==> src/rtl/mem_access_unit.sv <==
// mem_access_unit: MEM-stage load/store initiator for a word-organised, byte-selectable RAM.
// Optional MEM_ALIGN_EXC_EN: flag misaligned half/word accesses and skip the RAM cycle.
`default_nettype none

module mem_access_unit #(
    parameter int ADDR_W = 32,
    parameter int DATA_W = 32
) (
    input  logic              clk,
    input  logic              rst,
    input  logic              req_i,
    input  logic [2:0]        op_i,
    input  logic [ADDR_W-1:0] addr_i,
    input  logic [DATA_W-1:0] wdata_i,
    output logic [DATA_W-1:0] rdata_o,
    output logic              done_o,
    output logic              stallreq_o,
    output logic              align_err_o,
    output logic              mem_ce_o,
    output logic              mem_we_o,
    output logic [ADDR_W-1:0] mem_addr_o,
    output logic [3:0]        mem_sel_o,
    output logic [DATA_W-1:0] mem_data_o,
    input  logic [DATA_W-1:0] mem_data_i
);

    localparam logic [2:0] c_OP_LB  = 3'b000;
    localparam logic [2:0] c_OP_LBU = 3'b001;
    localparam logic [2:0] c_OP_LH  = 3'b010;
    localparam logic [2:0] c_OP_LHU = 3'b011;
    localparam logic [2:0] c_OP_LW  = 3'b100;
    localparam logic [2:0] c_OP_SB  = 3'b101;
    localparam logic [2:0] c_OP_SH  = 3'b110;
    localparam logic [2:0] c_OP_SW  = 3'b111;

    typedef enum logic [1:0] {
        S_IDLE   = 2'd0,
        S_ACCESS = 2'd1,
        S_DONE   = 2'd2
    } state_t;

    state_t            r_state;
    logic [2:0]        r_op;
    logic [DATA_W-1:0] r_rdata;
    logic              r_done;
    logic              r_ce;
    logic              r_we;
    logic [ADDR_W-1:0] r_addr;
    logic [3:0]        r_sel;
    logic [DATA_W-1:0] r_data;

    logic              w_is_store;
    logic              w_misalign;
    logic [3:0]        w_sel;
    logic [DATA_W-1:0] w_wdata;
    logic [7:0]        w_byte;
    logic [15:0]       w_half;
    logic [DATA_W-1:0] w_load;

    assign w_is_store = (op_i == c_OP_SB) || (op_i == c_OP_SH) || (op_i == c_OP_SW);

`ifdef MEM_ALIGN_EXC_EN
    logic r_align_err;
    assign w_misalign = (((op_i == c_OP_LH) || (op_i == c_OP_LHU) || (op_i == c_OP_SH)) && addr_i[0])
                     || (((op_i == c_OP_LW) || (op_i == c_OP_SW)) && (addr_i[1:0] != 2'b00));
    assign align_err_o = r_align_err;
`else
    assign w_misalign  = 1'b0;
    assign align_err_o = 1'b0;
`endif

    // Big-endian lanes: lowest byte address maps to data[31:24].
    always_comb begin
        w_sel   = 4'b1111;
        w_wdata = wdata_i;
        case (op_i)
            c_OP_LB, c_OP_LBU, c_OP_SB: begin
                w_sel   = 4'b1000 >> addr_i[1:0];
                w_wdata = {4{wdata_i[7:0]}};
            end
            c_OP_LH, c_OP_LHU, c_OP_SH: begin
                w_sel   = addr_i[1] ? 4'b0011 : 4'b1100;
                w_wdata = {2{wdata_i[15:0]}};
            end
            default: ;
        endcase
    end

    always_comb begin
        w_byte = 8'h00;
        case (r_addr[1:0])
            2'b00:   w_byte = mem_data_i[31:24];
            2'b01:   w_byte = mem_data_i[23:16];
            2'b10:   w_byte = mem_data_i[15:8];
            default: w_byte = mem_data_i[7:0];
        endcase
        w_half = r_addr[1] ? mem_data_i[15:0] : mem_data_i[31:16];
        case (r_op)
            c_OP_LB:  w_load = {{24{w_byte[7]}}, w_byte};
            c_OP_LBU: w_load = {24'h0, w_byte};
            c_OP_LH:  w_load = {{16{w_half[15]}}, w_half};
            c_OP_LHU: w_load = {16'h0, w_half};
            default:  w_load = mem_data_i;
        endcase
    end

    always_ff @(posedge clk or negedge rst) begin
        if (!rst) begin
            r_state <= S_IDLE;
            r_op    <= '0;
            r_rdata <= '0;
            r_done  <= 1'b0;
            r_ce    <= 1'b0;
            r_we    <= 1'b0;
            r_addr  <= '0;
            r_sel   <= '0;
            r_data  <= '0;
`ifdef MEM_ALIGN_EXC_EN
            r_align_err <= 1'b0;
`endif
        end else begin
            r_done <= 1'b0;
            case (r_state)
                S_IDLE: begin
                    if (req_i) begin
                        r_op <= op_i;
                        if (w_misalign) begin
                            r_state <= S_DONE;
                            r_done  <= 1'b1;
                            r_rdata <= '0;
`ifdef MEM_ALIGN_EXC_EN
                            r_align_err <= 1'b1;
`endif
                        end else begin
                            r_state <= S_ACCESS;
                            r_ce    <= 1'b1;
                            r_we    <= w_is_store;
                            r_addr  <= addr_i;
                            r_sel   <= w_sel;
                            r_data  <= w_is_store ? w_wdata : '0;
                        end
                    end
                end
                S_ACCESS: begin
                    // The RAM commits a store on this same edge; loads capture here.
                    if (!r_we) begin
                        r_rdata <= w_load;
                    end
                    r_state <= S_DONE;
                    r_done  <= 1'b1;
                    r_ce    <= 1'b0;
                    r_we    <= 1'b0;
                    r_addr  <= '0;
                    r_sel   <= '0;
                    r_data  <= '0;
                end
                S_DONE: begin
                    r_state <= S_IDLE;
`ifdef MEM_ALIGN_EXC_EN
                    r_align_err <= 1'b0;
`endif
                end
                default: r_state <= S_IDLE;
            endcase
        end
    end

    assign stallreq_o = ((r_state == S_IDLE) && req_i) || (r_state == S_ACCESS);
    assign rdata_o    = r_rdata;
    assign done_o     = r_done;
    assign mem_ce_o   = r_ce;
    assign mem_we_o   = r_we;
    assign mem_addr_o = r_addr;
    assign mem_sel_o  = r_sel;
    assign mem_data_o = r_data;

endmodule

`default_nettype wire

==> config.mk <==
export PLATFORM = ihp-sg13g2
export DESIGN_NAME = mem_access_unit
export DESIGN_NICKNAME = d
export VERILOG_FILES = /design/src/rtl/mem_access_unit.sv
export SDC_FILE = /design/constraint.sdc
export NUM_CORES = 1
export LEC_CHECK = 0
export BUFFER_PORTS_ARGS = -buffer_cell sg13g2_buf_2
export CAP_MARGIN = 20
export CORE_MARGIN = 24
export CORE_UTILIZATION = 50
export DETAILED_ROUTE_END_ITERATION = 6
export GPL_TIMING_DRIVEN = 0
export PLACE_DENSITY = 0.87
export SLEW_MARGIN = 20
export SYNTH_ARGS = -nofsm -noshare
export SYNTH_HDL_FRONTEND = slang
export SYNTH_SLANG_ARGS = --single-unit
==> constraint.sdc <==
create_clock -name clk -period 1.19 [get_ports clk]
set_input_delay 0 -clock clk [delete_from_list [all_inputs] [get_ports clk]]
set_output_delay 0 -clock clk [all_outputs]
set_load 0.02 [all_outputs]
* Yosys cells after proc, flatten, opt, wreduce, memory -nomap -nowiden *
Index checks and enable logic that the tools add are counted.
W data, S select, Z words.

cells by class
  equality and inequality tests = 13
  shift-type cells = 1
  muxes and demuxes = 20
  bitwise operators = 1
  reduce and logical (&&, ||, !) cells = 14

operators with widths
  cell                   number
  $pmux W32 S2           3
  $pmux W32 S4           1
  $mux W32               3
  $pmux W8 S3            1
  $mux W16               1
  $pmux W4 S2            2
  $eq A3 B2 Y1 const B   4
  $eq A3 B3 Y1 const B   3
  $mux W4                2
  $eq A3 B1 Y1 const B   2
  $logic_not A3 Y1       2
  $reduce_and A2 Y1      3
  $reduce_or A3 Y1       2
  $eq A2 B1 Y1 const B   2
  $logic_not A2 Y1       2
  $pmux W1 S2            2
  $pmux W2 S2            1
  $shr A4 B2 Y4 const A  1
  $logic_or A1 B1 Y1     3
  $mux W1                3
  $eq A2 B2 Y1 const B   1
  $mux W2                1
  $ne A2 B2 Y1 const B   1
  $reduce_bool A2 Y1     1
  other kinds (2)        2

storage, ports and cells
  bits in registers = 108
  bits of input ports = 102
  output and inout bits = 105

* Depth between registers and ports, before layout *
Gate-level depths: netlist of run 1.

  depth after elaboration = 6
  mapped depth = 8
  gate-level depth less buffers = 5

* Least setup slack after synthesis of run 1 *
Ideal clock, no wire load.

  kind = reg-to-reg
  start point = register r_addr[0] (netlist: mem_addr_o[0])
  end point = register r_rdata[22] (netlist: rdata_o[22])
  setup time = 126 ps
  data arrival time = 887 ps
  required time = 1064 ps
  slack = 177 ps
  stages on the path, launching flop included = 7
  period minus slack after synthesis = 1013 ps
  cells stage by stage = dfrbpq_1 -> buf_4 -> mux4_1 -> and4_1 -> buf_8 -> buf_8 -> nand3b_1

between the ends
  word-level cells in the longest chain between the ends = 3
  elaborated cells on any way between the ends = 5
  classes of those cells = 2 x eq/ne; 2 x mux; 1 x reduce/logical

ends and longest elaborated chain
  element                                     RTL line  text
  from (decl)                                 48        logic [ADDR_W-1:0] r_addr;
  from (signal assigned)                      138       r_addr <= addr_i;
  $eq A2 B2 Y1, or another cell as far along  91        case (r_addr[1:0])
  $pmux W8 S3 (*)                             91
  $pmux W32 S4 (*)                            98        case (r_op)
  to (signal assigned)                        147       r_rdata <= w_load;
  to (decl)                                   44        logic [DATA_W-1:0] r_rdata;

Mark *: on every way between the ends. The rest lies on a longest branch, timed or not.
A chain may end at the register's enable or synchronous reset.

* Final worst setup path of run 1 *
  start point = register r_state[1]
  end point = register r_rdata[11] (netlist: rdata_o[11])

between the ends
  word-level cells in the longest chain between the ends = 2

ends and longest elaborated chain
  element                             RTL line  text
  from (decl)                         42        state_t r_state;
  from (signal assigned)              109       r_state <= S_IDLE;
  from (signal assigned)              128       r_state <= S_DONE;
  from (signal assigned)              135       r_state <= S_ACCESS;
  $eq A2 B1 Y1                        123       case (r_state)
  $reduce_and A2 Y1 (no source line)  --

Every way passes these cells.

==> results.md, run 1 <==
* Status: complete, but fails checks
* Failing checks: max-fanout violations
* Worst slew margin at 83.36%
* Final cell count without fillers at ~1,000
* CTS buffer count at 17
* Vias in the first global route at between 6,000 and 7,000
* Final worst slack at approximately 20 ps
* # port buffers at roughly 200
* Synth cell types at 32
* Clock latency on the worst-skew pair at a little over 300 ps
* Pwr Density at 890.5 nW/um2
* CTS tree: done
* Wire length on Metal3 at 13.27 mm
* Clock power share at a little under a quarter
* Die Width at approximately 190 um
* ANT nets after route at 0
* Die H at about 190 um
* Internal power at roughly 10 mW
* Sinks on Clock Net at 108
* Seq/Total Area, Yosys at ~54%
* Skew final at just over 20 ps
* CP Data Arrival Time at between 1000 and 1500 ps
* Antenna violations before repair at 0
* #FFs+latches synth at ~110
* Post-Syn Area per Cell at about 16 um2
* CTS max path bufs at 2
* Max-fanout violation count at 1
* Pre-Repair DR Iteration Count at 5
* Tmin final at roughly 1200 ps
* Critical Path RT at roughly 1400 ps
* Netlist Area Pre-Place at ~9900 um2
* Reg-to-Reg Start: r_state[1]
* Reg2reg path depth at 8
* Switch share at roughly a quarter
* Pin count of the biggest net entering global routing at 17
* Wire length on Metal2 at roughly 16 mm
* Reg2Reg Capture Point: rdata_o[11]
* CTS H-tree lvls at 4
* Crit share post-route at 98.29%
* Overflow after GRT at 0
* Hold Fails Final Rpt at 0
* Min-Delay Path Class: in2reg
* DR vias/cell at roughly 6.4
* Crit start category: flip-flop
* Die area at 35,530 um2
* R2R Setup Slk at about 20 ps
* Synth warn at 1
* Metal4 wire length at approximately 3.5 mm
* Commonest cells after routing, fill and taps aside: buf_2, dfrbpq_1, dlygate4sd3_1
* Crit. End Element: flip-flop
* Initial core utilization at approximately half
* Post-detail-place hpwl at roughly 23 mm
* Commonest non-fill, non-tap cell in the layout: buf_2
* Max-cap violations at 0
* GRT Total Usage at roughly an eighth
* Worst-Margin Slew at roughly 420 ps
* Comb pwr share at 27.0%
* # DRC at 0
* Final Wtd Congestion at 0.5911
* Peak supply drop at just under 9 mV
* Site Rows at 36
* Global-route wire length before repair at ~49 mm
* Synth Net Count at between 700 and 800
* # IOs at between 200 and 250
* DR vias at around 6,400
* Dpl ws at -255.4 ps
* Worst Setup EP: rdata_o[11]
* Inserted Diodes at 0
* Tapcells at 0
* Layout area overhead at 49.42%
* CTS root buf: buf_8
* CTS clk-pin slew, worst paths at around 30 ps
* Setup crit start: r_state[1]
* Reg power frac at between 40% and 50%
* Crit Path Class: reg2reg
* CP Max Fanout at 8
* Static leakage at ~430 nW
* DP Cell Count at between 800 and 900
* Fillers at between 700 and 800
* Hold Crit Depth at 4
* Fin. max-slew vios at 0
* Total Routed Length at 33.13 mm
* Fmax at around 0.85 GHz
* Core area at roughly 19,000 um2
* Layout Nets at approximately 1,100
* Sw Pwr at ~3.4 mW
* Drt initial violations at ~520
* Drt wl/cell at 33.13 um
* Mapped Cells at slightly above 600
* Setup-failing EPs final at 0
* Share of cells above drive strength 1 at between 20% and 30%
cell type report:
cell class | count | area (um2) | area share (%)
multi-input cells | 372 | 3538 | 23.99
clock buffers | 17 | 749.3 | 5.082
inverters | 81 | 442.7 | 3.002
repair buffers | 365 | 4059 | 27.53
flip-flops and latches | 108 | 5296 | 35.92
plain buffers | 52 | 631.4 | 4.282
clock inverters | 4 | 21.77 | 0.1477
tie cells | 1 | 7.258 | 0.04922
synthesized netlist by cell type:
master	instances	area share [%]
mux2_1	11	2.0
nor2b_1	3	0.28
nand3b_1	8	1.0
or2_1	6	0.55
buf_2	19	1.7
a22oi_1	46	5.1
nor2_1	15	1.1
nand2_2	1	0.11
nor2_2	3	0.33
dfrbpq_1	108	54
or3_1	1	0.13
nor3_1	8	0.74
and4_1	1	0.15
nand3_1	50	4.6
a21oi_1	37	3.4
nand2b_1	10	0.92
inv_1	80	4.4
mux4_1	1	0.39
nand2b_2	1	0.15
inv_2	1	0.074
and3_1	1	0.13
nor4_2	1	0.22
xnor2_1	1	0.15
and2_1	4	0.37
o21ai_1	92	8.5
a21oi_2	1	0.15
tielo	1	0.074
buf_8	8	1.9
nand2_1	67	4.9
a21o_1	3	0.39
buf_1	17	1.3
buf_4	8	1.2
worst min path at each step:
stage	endpoint	slack [ps]	start
6_report	r_op[1]	10	op_i[1]
5_1_grt	mem_data_o[30]	8	op_i[0]
4_1_cts	rdata_o[7]	10	mem_data_i[7]
3_5_place_dp	mem_addr_o[31]	180	addr_i[31]
3_3_place_gp	mem_addr_o[12]	170	addr_i[12]
2_1_floorplan	done_o	100	rst
power by group through the flow:
stage | clock, mW | sequential [mW] | combinational, mW
5_1_grt | 3.24 | 6.56 | 3.81
4_1_cts | 3.11 | 6.48 | 3.37
3_3_place_gp | 0 | 6.49 | 2.95
2_1_floorplan | 0 | 6.98 | 1.19
6_report | 3.09 | 6.50 | 3.54
3_5_place_dp | 0 | 6.52 | 3.12
logic make-up (layout without fill, tap and decap cells):
logic type / after synthesis / in the layout / share of synthesized area [%]
AOI/OAI and AO/OA: 179 / 179 / 17.45
xor gates and xnor gates: 1 / 1 / 0.1471
buffers and inverters: 133 / 519 / 10.57
DFF: 108 / 108 / 53.62
muxes: 12 / 12 / 2.409
other: 1 / 1 / 0.07356
and+or+nand+nor: 180 / 180 / 15.72
state kept, by name (all words and copies together) (netlist names):
signal	count
mem_addr_o	32
mem_data_o	32
rdata_o	32
mem_sel_o	4
r_op	3
r_state	2
done_o	1
mem_ce_o	1
mem_we_o	1
stage by stage:
stage	instance area, um2	TNS (ps)	power, mW	hold slack [ps]	util, %
floorplan	9869	0	8.169	97.01	-
global placement	11710	-38320	9.440	174.0	61.40
detailed placement	12140	-4785	9.639	177.3	63.64
CTS	14570	-2.086	12.97	10.54	76.39
global route	14750	-19.69	13.61	8.300	77.31
finish	14750	0	13.13	12.20	77.31
critical path, stage by stage, from the launching register on:
cell and delay [ps]:
dfrbpq_2 200, nand2b_1 120, buf_8 100, nor2_2 90, buf_8 100, buf_4 110
and3_1 150, buf_8 90, a22oi_1 70
timing repair:
item | 4_1_cts | 5_1_grt
hold buffers | 98 | 0
setup endpoints to repair | 62 | 59
setup buffers | 0 | 5
pin swaps | 1 | 2
cloned | 0 | 0
hold endpoints to repair | 99 | 0
resized for setup | 24 | 29
routing by layer:
layer	global-route usage, %	vias to the layer above	share of wire, %
Metal5	0	-	0
Metal4	1.849	0	11
Metal3	17.25	457	40
Metal2	31.43	3008	49
Metal1	-	2917	-
Power figures use the tool's default switching activity.
==> inputs of run 2 (changes only) <==
--- a/config.mk
+++ b/config.mk
@@ -5,6 +5,7 @@
 export SDC_FILE = /design/constraint.sdc
 export NUM_CORES = 1
 export LEC_CHECK = 0
+export ABC_AREA = 1
 export BUFFER_PORTS_ARGS = -buffer_cell sg13g2_buf_2
 export CAP_MARGIN = 20
 export CORE_MARGIN = 24
==> results.md, run 2 <==
* ANT nets after route at 0 (unchanged)
* Fin Hold WS at 11.67 ps (was 12.20 ps)
* Reg2reg path depth at 9 (was 8)
* Tmin final at 1177 ps (was 1170 ps)
* CP Max Fanout at 8 (unchanged)
* Overflow after GRT at 0 (unchanged)
* CP peak stage delay at 210 ps (was 200 ps)
* CTS H-tree lvls at 4 (unchanged)
* Share of cells above drive strength 1 at 29.23% (was 29.40%)
* CP Data Arrival Time at 1350 ps (was 1330 ps)
* Hold Crit Start: wdata_i[30] (was op_i[1])
* Commonest non-fill, non-tap cell in the layout: buf_2 (unchanged)
* Reg-to-Reg Start: mem_addr_o[1] (was r_state[1])
* Failing checks: max-fanout violations (unchanged)
* Netlist Area Pre-Place at 9919 um2 (was 9869 um2)
* Hold Crit Depth at 5 (was 4)
* CTS root buf: buf_8 (unchanged)
* R2R Setup Slk at 10 ps (was 20 ps)
* CTS clk-pin slew, worst paths at 30 ps (about the same)
* Drt wl/cell at 30.56 um (was 33.13 um)
* #FFs+latches synth at 108 (unchanged)
* Status: complete, but fails checks (unchanged)
* Switch share at 25.89% (was 26.01%)
* Initial core utilization at 51.83% (was 51.74%)
* Post-Syn Area per Cell at 14.78 um2 (was 16.07 um2)
* Ys flop type: dfrbpq_1 (unchanged)
* Total Routed Length at 32.00 mm (was 33.13 mm)
* Die H at 188.9 um (was 188.5 um)
* Crit start category: flip-flop (unchanged)
* Final Wtd Congestion at 0.5889 (was 0.5911)
* Max-cap violations at 0 (unchanged)
* DR vias at 6,243 (was 6,382)
* Critical Path RT at 1360 ps (was 1350 ps)
* Sinks on Clock Net at 108 (unchanged)
* Power Total at 13.38 mW (was 13.13 mW)
* Layout Nets at 1,147 (was 1,100)
* Static leakage at 429.0 nW (was 430.0 nW)
* # DRC at 0 (unchanged)
* Top-count cell post-synth: nand2_1 (was dfrbpq_1)
* Antenna violations before repair at 0 (unchanged)
* Core area at 19,140 um2 (was 19,070 um2)
* Seq/Total Area, Yosys at 53.34% (was 53.62%)
* Crit Path Class: reg2reg (unchanged)
* Synth cell types at 29 (was 32)
* Peak supply drop at 24.41 mV (was 8.667 mV)
* # port buffers at 205 (was 203)
* Post-detail-place hpwl at 22.16 mm (was 22.88 mm)
* Reg2Reg Capture Point: rdata_o[15] (was rdata_o[11])
* Internal power at 9.914 mW (was 9.714 mW)
* CTS tree: done (unchanged)
* Clock latency on the worst-skew pair at 300 ps (was 310 ps)
* Global-route wire length before repair at 46.02 mm (was 48.51 mm)
* Vias in the first global route at 6,033 (was 6,260)
* Pwr Density at 903.1 nW/um2 (was 890.5 nW/um2)
* Clock power share at 22.8% (was 23.5%)
* Crit share post-route at 98.89% (was 98.29%)
* Pin count of the biggest net entering global routing at 17 (unchanged)
* Area leader, netlist: dfrbpq_1 (unchanged)
* DR vias/cell at 5.963 (was 6.382)
* CTS buffer count at 17 (unchanged)
* Layout area overhead at 49.33% (was 49.42%)
* Inserted Diodes at 0 (unchanged)
* Die area at 35,660 um2 (was 35,530 um2)
* Comb pwr share at 28.5% (was 27.0%)
* Synth Net Count at 773 (was 716)
* Fin. max-slew vios at 0 (unchanged)
* Commonest cells after routing, fill and taps aside: buf_2, nand2_1, dfrbpq_1 (was buf_2, dfrbpq_1, dlygate4sd3_1)
* Synth area leaders: dfrbpq_1, nand2_1, o21ai_1 (was dfrbpq_1, o21ai_1, a22oi_1)
* Skew final at 5.319 ps (was 20.12 ps)
* Post-synth top cells: nand2_1, dfrbpq_1, inv_1 (was dfrbpq_1, o21ai_1, inv_1)
* Tapcells at 0 (unchanged)
* Sw Pwr at 3.463 mW (was 3.416 mW)
* Worst-Margin Slew at 354.2 ps (was 417.2 ps)
* CP Cell Sequence: buf_16 -> o21ai_1 -> nor2_2 -> nor3_2 -> buf_8 -> buf_8 -> buf_16 -> nor3_1 -> nor2b_1 (was nand2b_1 -> buf_8 -> nor2_2 -> buf_8 -> buf_4 -> and3_1 -> buf_8 -> a22oi_1)
* Crit. End Element: flip-flop (unchanged)
* Hold EP: mem_data_o[30] (was r_op[1])
* Synth warn at 1 (unchanged)
* Min-Delay Path Class: in2reg (unchanged)
* Drt initial violations at 474 (was 521)
* Setup-failing EPs final at 0 (unchanged)
* Max-fanout violation count at 1 (unchanged)
* CTS max path bufs at 2 (unchanged)
* Hold Fails Final Rpt at 0 (unchanged)
* Worst slew margin at 85.87% (was 83.36%)
* CP Buf/Inv Count at 4 (unchanged)
* Worst path slowest cell: dfrbpq_2 (unchanged)
* GRT Total Usage at 11.51% (was 12.17%)
* CP top delay family: buffers and inverters (unchanged)
* Pre-Repair DR Iteration Count at 4 (was 5)
* Fmax at 0.8497 GHz (was 0.8549 GHz)
* Yosys top cell area share at 53.34% (was 53.62%)
* Site Rows at 36 (unchanged)
* Mapped Cells at 671 (was 614)
* Reg power frac at 48.8% (was 49.5%)
* Die Width at 188.9 um (was 188.5 um)
* # IOs at 207 (unchanged)
==> run 2: cell count changes in the layout (fill, tap and decap cells not counted), sizes merged, moves of 11 or more <==
cell / before / now
nand2b: 11 / 34
nand3: 50 / 19
a21oi: 38 / 20
dlygate4sd3: 98 / 79
inv: 85 / 107
nor2b: 3 / 27
mux2: 11 / 0
a22oi: 46 / 18
nand2: 68 / 144
nor3: 8 / 26
==> run 2: final cells by class <==
type | instances | area (um2)
Inverter | 103 | 573.4
Timing Repair Buffer | 358 | 4052
Multi-Input combinational cell | 423 | 3707
Sequential cell | 108 | 5294
Buffer | 33 | 408.2
Clock buffer | 17 | 749.3
Tie cell | 1 | 7.258
Clock inverter | 4 | 21.77
Fill cell | 705 | 4326
==> run 2: kinds of logic (layout without fill, tap and decap cells) <==
| family | Yosys count | in the layout | synth area share (%) |
|---|---|---|---|
| buf+inv | 139 | 515 | 9.787 |
| flops | 108 | 108 | 53.34 |
| xor+xnor | 2 | 2 | 0.2927 |
| simple gates | 278 | 278 | 22.63 |
| compound gates | 143 | 143 | 13.88 |
| other cells | 1 | 1 | 0.07317 |
==> run 2: tightest hold or removal path, stage by stage <==
cell	delay (ps)
buf_2	60
inv_1	30
o21ai_1	80
nand2_1	50
nand2_1	40
==> run 2: worst max path at each step <==
| stage | slack (ps) | to | depth (start not counted) | startpoint |
|---|---|---|---|---|
| detailed placement | -370 | rdata_o[19] | 10 | mem_addr_o[1] |
| global placement | -370 | rdata_o[18] | 1 | rst |
| CTS | 2 | stallreq_o | 9 | r_state[0] |
| global route | -30 | rdata_o[8] | 8 | mem_addr_o[1] |
| floorplan | 130 | rdata_o[15] | 8 | mem_addr_o[1] |
| finish | 10 | rdata_o[15] | 9 | mem_addr_o[1] |
==> run 2: metrics by stage <==
stage | area [um2] | utilization [%] | setup TNS, ps | setup slack, ps | instances
CTS | 14490 | 75.69 | 0 | 2.461 | 1040
floorplan | 9919 | - | 0 | 134.7 | 671
global route | 14810 | 77.40 | -205.7 | -31.00 | 1047
global placement | 11780 | 61.55 | -37250 | -373.0 | 876
detailed placement | 12180 | 63.63 | -21590 | -365.1 | 931
finish | 14810 | 77.40 | 0 | 13.17 | 1047
==> run 2: routing by layer <==
layer	vias to the layer above	track usage, %	share of wire [%]	routed length, um
Metal4	8	0.6309	7.6	2422
Metal1	2968	-	-	-
Metal3	378	17.75	43	13860
Metal5	-	0	0.16	51
Metal2	2889	28.97	49	15660
==> run 2: power by group through the flow <==
| stage | Combinational (mW) | Clock, mW | Sequential [mW] |
|---|---|---|---|
| after floorplan | 1.29 | 0 | 7.04 |
| after CTS | 3.60 | 3.08 | 6.50 |
| after global routing | 4.08 | 3.20 | 6.59 |
| final | 3.81 | 3.05 | 6.52 |
| after global placement | 3.14 | 0 | 6.51 |
| after detailed placement | 3.29 | 0 | 6.53 |
==> run 2: timing repair <==
| action | CTS | global route |
|---|---|---|
| setup endpoints to repair | 102 | 93 |
| endpoints found under the hold margin | 82 | 1 |
| gates cloned | 0 | 0 |
| gates resized for setup | 43 | 43 |
| hold buffers | 78 | 1 |
| pin swaps | 3 | 10 |
| setup buffers | 11 | 8 |
==> inputs of run 3 (changes only) <==
--- a/config.mk
+++ b/config.mk
@@ -13,6 +13,7 @@
 export DETAILED_ROUTE_END_ITERATION = 6
 export GPL_TIMING_DRIVEN = 0
 export PLACE_DENSITY = 0.87
+export SETUP_SLACK_MARGIN = 0.05
 export SLEW_MARGIN = 20
 export SYNTH_ARGS = -nofsm -noshare
 export SYNTH_HDL_FRONTEND = slang
==> results.md, run 3 (synthesized netlist as in run 2, its figures left out) <==
* Status: complete, but fails checks (unchanged)
* Failing checks: max-fanout violations, negative setup slack (was max-fanout violations)
* Drt wl/cell at 36.12 um (was 30.56 um)
* Clock latency on the worst-skew pair at 300 ps (about the same)
* CTS root buf: buf_8 (unchanged)
* Crit start category: input port (was flip-flop)
* CP Buf/Inv Count at 6 (was 4)
* Setup-failing EPs final at 30 (was 0)
* Layout area overhead at 62.25% (was 49.33%)
* Die H at 188.9 um (unchanged)
* CTS H-tree lvls at 4 (unchanged)
* Tapcells at 0 (unchanged)
* Global-route wire length before repair at 47.10 mm (was 46.02 mm)
* CTS max path bufs at 2 (unchanged)
* Critical Path RT at 1350 ps (was 1360 ps)
* Worst slew margin at 87.75% (was 85.87%)
* CP Max Fanout at 8 (unchanged)
* Fin. max-slew vios at 0 (unchanged)
* RSZ-0062 raised after global routing: yes
* CTS tree: done (unchanged)
* Crit. End Element: flip-flop (unchanged)
* Layout Nets at 1,170 (was 1,147)
* Peak supply drop at 16.92 mV (was 24.41 mV)
* ANT nets after route at 0 (unchanged)
* Static leakage at 396.4 nW (was 429.0 nW)
* Final Wtd Congestion at 0.5889 (unchanged)
* Total Routed Length at 38.65 mm (was 32.00 mm)
* Core area at 19,140 um2 (unchanged)
* Share of cells above drive strength 1 at 36.26% (was 29.23%)
* Pwr Density at 879.6 nW/um2 (was 903.1 nW/um2)
* Worst-Margin Slew at 307.0 ps (was 354.2 ps)
* Inserted Diodes at 0 (unchanged)
* Vias in the first global route at 6,109 (was 6,033)
* Crit Path Class: in2reg (was reg2reg)
* # DRC at 0 (unchanged)
* Site Rows at 36 (unchanged)
* Worst path slowest cell: buf_1 (was dfrbpq_2)
* Final cell count without fillers at 1,070 (was 1,047)
* Overflow after GRT at 0 (unchanged)
* DP Cell Count at 931 (unchanged)
* CTS buffer count at 17 (unchanged)
* CP peak stage delay at 230 ps (was 210 ps)
* Pin count of the biggest net entering global routing at 17 (unchanged)
* Tmin final at 1333 ps (was 1177 ps)
* CTS clk-pin slew, worst paths at 30 ps (about the same)
* Pre-Repair DR Iteration Count at 5 (was 4)
* CP top delay family: buffers and inverters (unchanged)
* Placed instance area at 12,180 um2 (unchanged)
* Fmax at 0.7504 GHz (was 0.8497 GHz)
* Skew final at 5.900 ps (was 5.319 ps)
* Power Total at 14.16 mW (was 13.38 mW)
* CP Cell Sequence: buf_2 -> inv_1 -> a21oi_2 -> nor2_1 -> buf_4 -> buf_1 -> buf_2 -> buf_1 -> nand2b_1 -> nand2_2 -> o21ai_1 (was buf_16 -> o21ai_1 -> nor2_2 -> nor3_2 -> buf_8 -> buf_8 -> buf_16 -> nor3_1 -> nor2b_1)
* Hold Fails Final Rpt at 0 (unchanged)
* Commonest cells after routing, fill and taps aside: buf_2, dfrbpq_1, inv_1 (was buf_2, nand2_1, dfrbpq_1)
* Post-detail-place hpwl at 22.16 mm (unchanged)
* Antenna violations before repair at 0 (unchanged)
* Final worst slack at -142.6 ps (was 13.17 ps)
* # IOs at 207 (unchanged)
* Crit share post-route at 112.0% (was 98.89%)
* Max-fanout violation count at 1 (unchanged)
* DR vias at 6,918 (was 6,243)
* Initial core utilization at 51.83% (unchanged)
* # port buffers at 205 (unchanged)
* Min-Delay Path Class: in2reg (unchanged)
* Finished Cell Area at 16,090 um2 (was 14,810 um2)
* DR vias/cell at 6.465 (was 5.963)
* Max-cap violations at 0 (unchanged)
* CP Data Arrival Time at 1500 ps (was 1350 ps)
* Commonest non-fill, non-tap cell in the layout: buf_2 (unchanged)
* Drt initial violations at 687 (was 474)
* Die Width at 188.9 um (unchanged)
* Sinks on Clock Net at 108 (unchanged)
* Die area at 35,660 um2 (unchanged)
* GRT Total Usage at 11.80% (was 11.51%)
## run 3: layer usage
layer / part of all wire, % / global-route usage [%] / wire length (um) / vias to the layer above
Metal1: - / - / - / 3008
Metal4: 13 / 0.5938 / 4962 / 30
Metal2: 47 / 29.79 / 18140 / 3245
Metal3: 40 / 18.17 / 15410 / 635
Metal5: 0.36 / 0 / 141 / -
## run 3: path summary, 6_finish.rpt
path                           startpoint        endpoint  slack, ps  cells after the start
min in group asynchronous             rst     rdata_o[27]        230                      3
max in group asynchronous             rst  mem_data_o[23]        300                      5
min                        mem_data_i[27]     rdata_o[27]         30                      5
max                               op_i[0]  mem_data_o[22]       -140                     11
min reg2reg                mem_addr_o[26]  mem_addr_o[26]        290                      2
max reg2reg                    r_state[0]  mem_data_o[23]       -110                     12
## run 3: cell type report
type                    count  area, um2
flip-flops and latches    108       5296
repair buffers            379       4790
multi-input cells         423       3974
fillers                   562       3045
clock buffers              17      749.3
plain buffers              35      667.7
inverters                 103      587.9
clock inverters             4      21.77
tie cells                   1      7.258
## run 3: tightest hold or removal path: stages
cell and delay [ps]:
buf_2 70, inv_1 30, o21ai_1 60, nor3_2 90, nor2b_1 40
## run 3: through the flow
step	hold slack [ps]	setup TNS, ps	util (%)	setup WS (ps)
2_1_floorplan	97.01	0	-	134.7
3_3_place_gp	173.7	-37250	61.55	-373.0
3_5_place_dp	174.7	-21590	63.63	-365.1
4_1_cts	2.052	0	76.92	32.11
5_1_grt	23.07	-3081	84.09	-159.6
6_report	32.79	-886.0	84.09	-142.6
## run 3: power by group
part	total [mW]	internal (mW)	switching, mW
combinational	4.49	2.11	2.38
sequential	6.56	6.20	0.360
clock	3.11	2.02	1.09
total	14.2	10.3	3.82
## run 3: what timing repair did
item	in CTS	in global routing
gates cloned	0	0
hold endpoints to repair	82	1
setup buffers	15	25
hold buffers	78	1
setup endpoints to repair	102	97
pin swaps	7	14
resized for setup	74	143
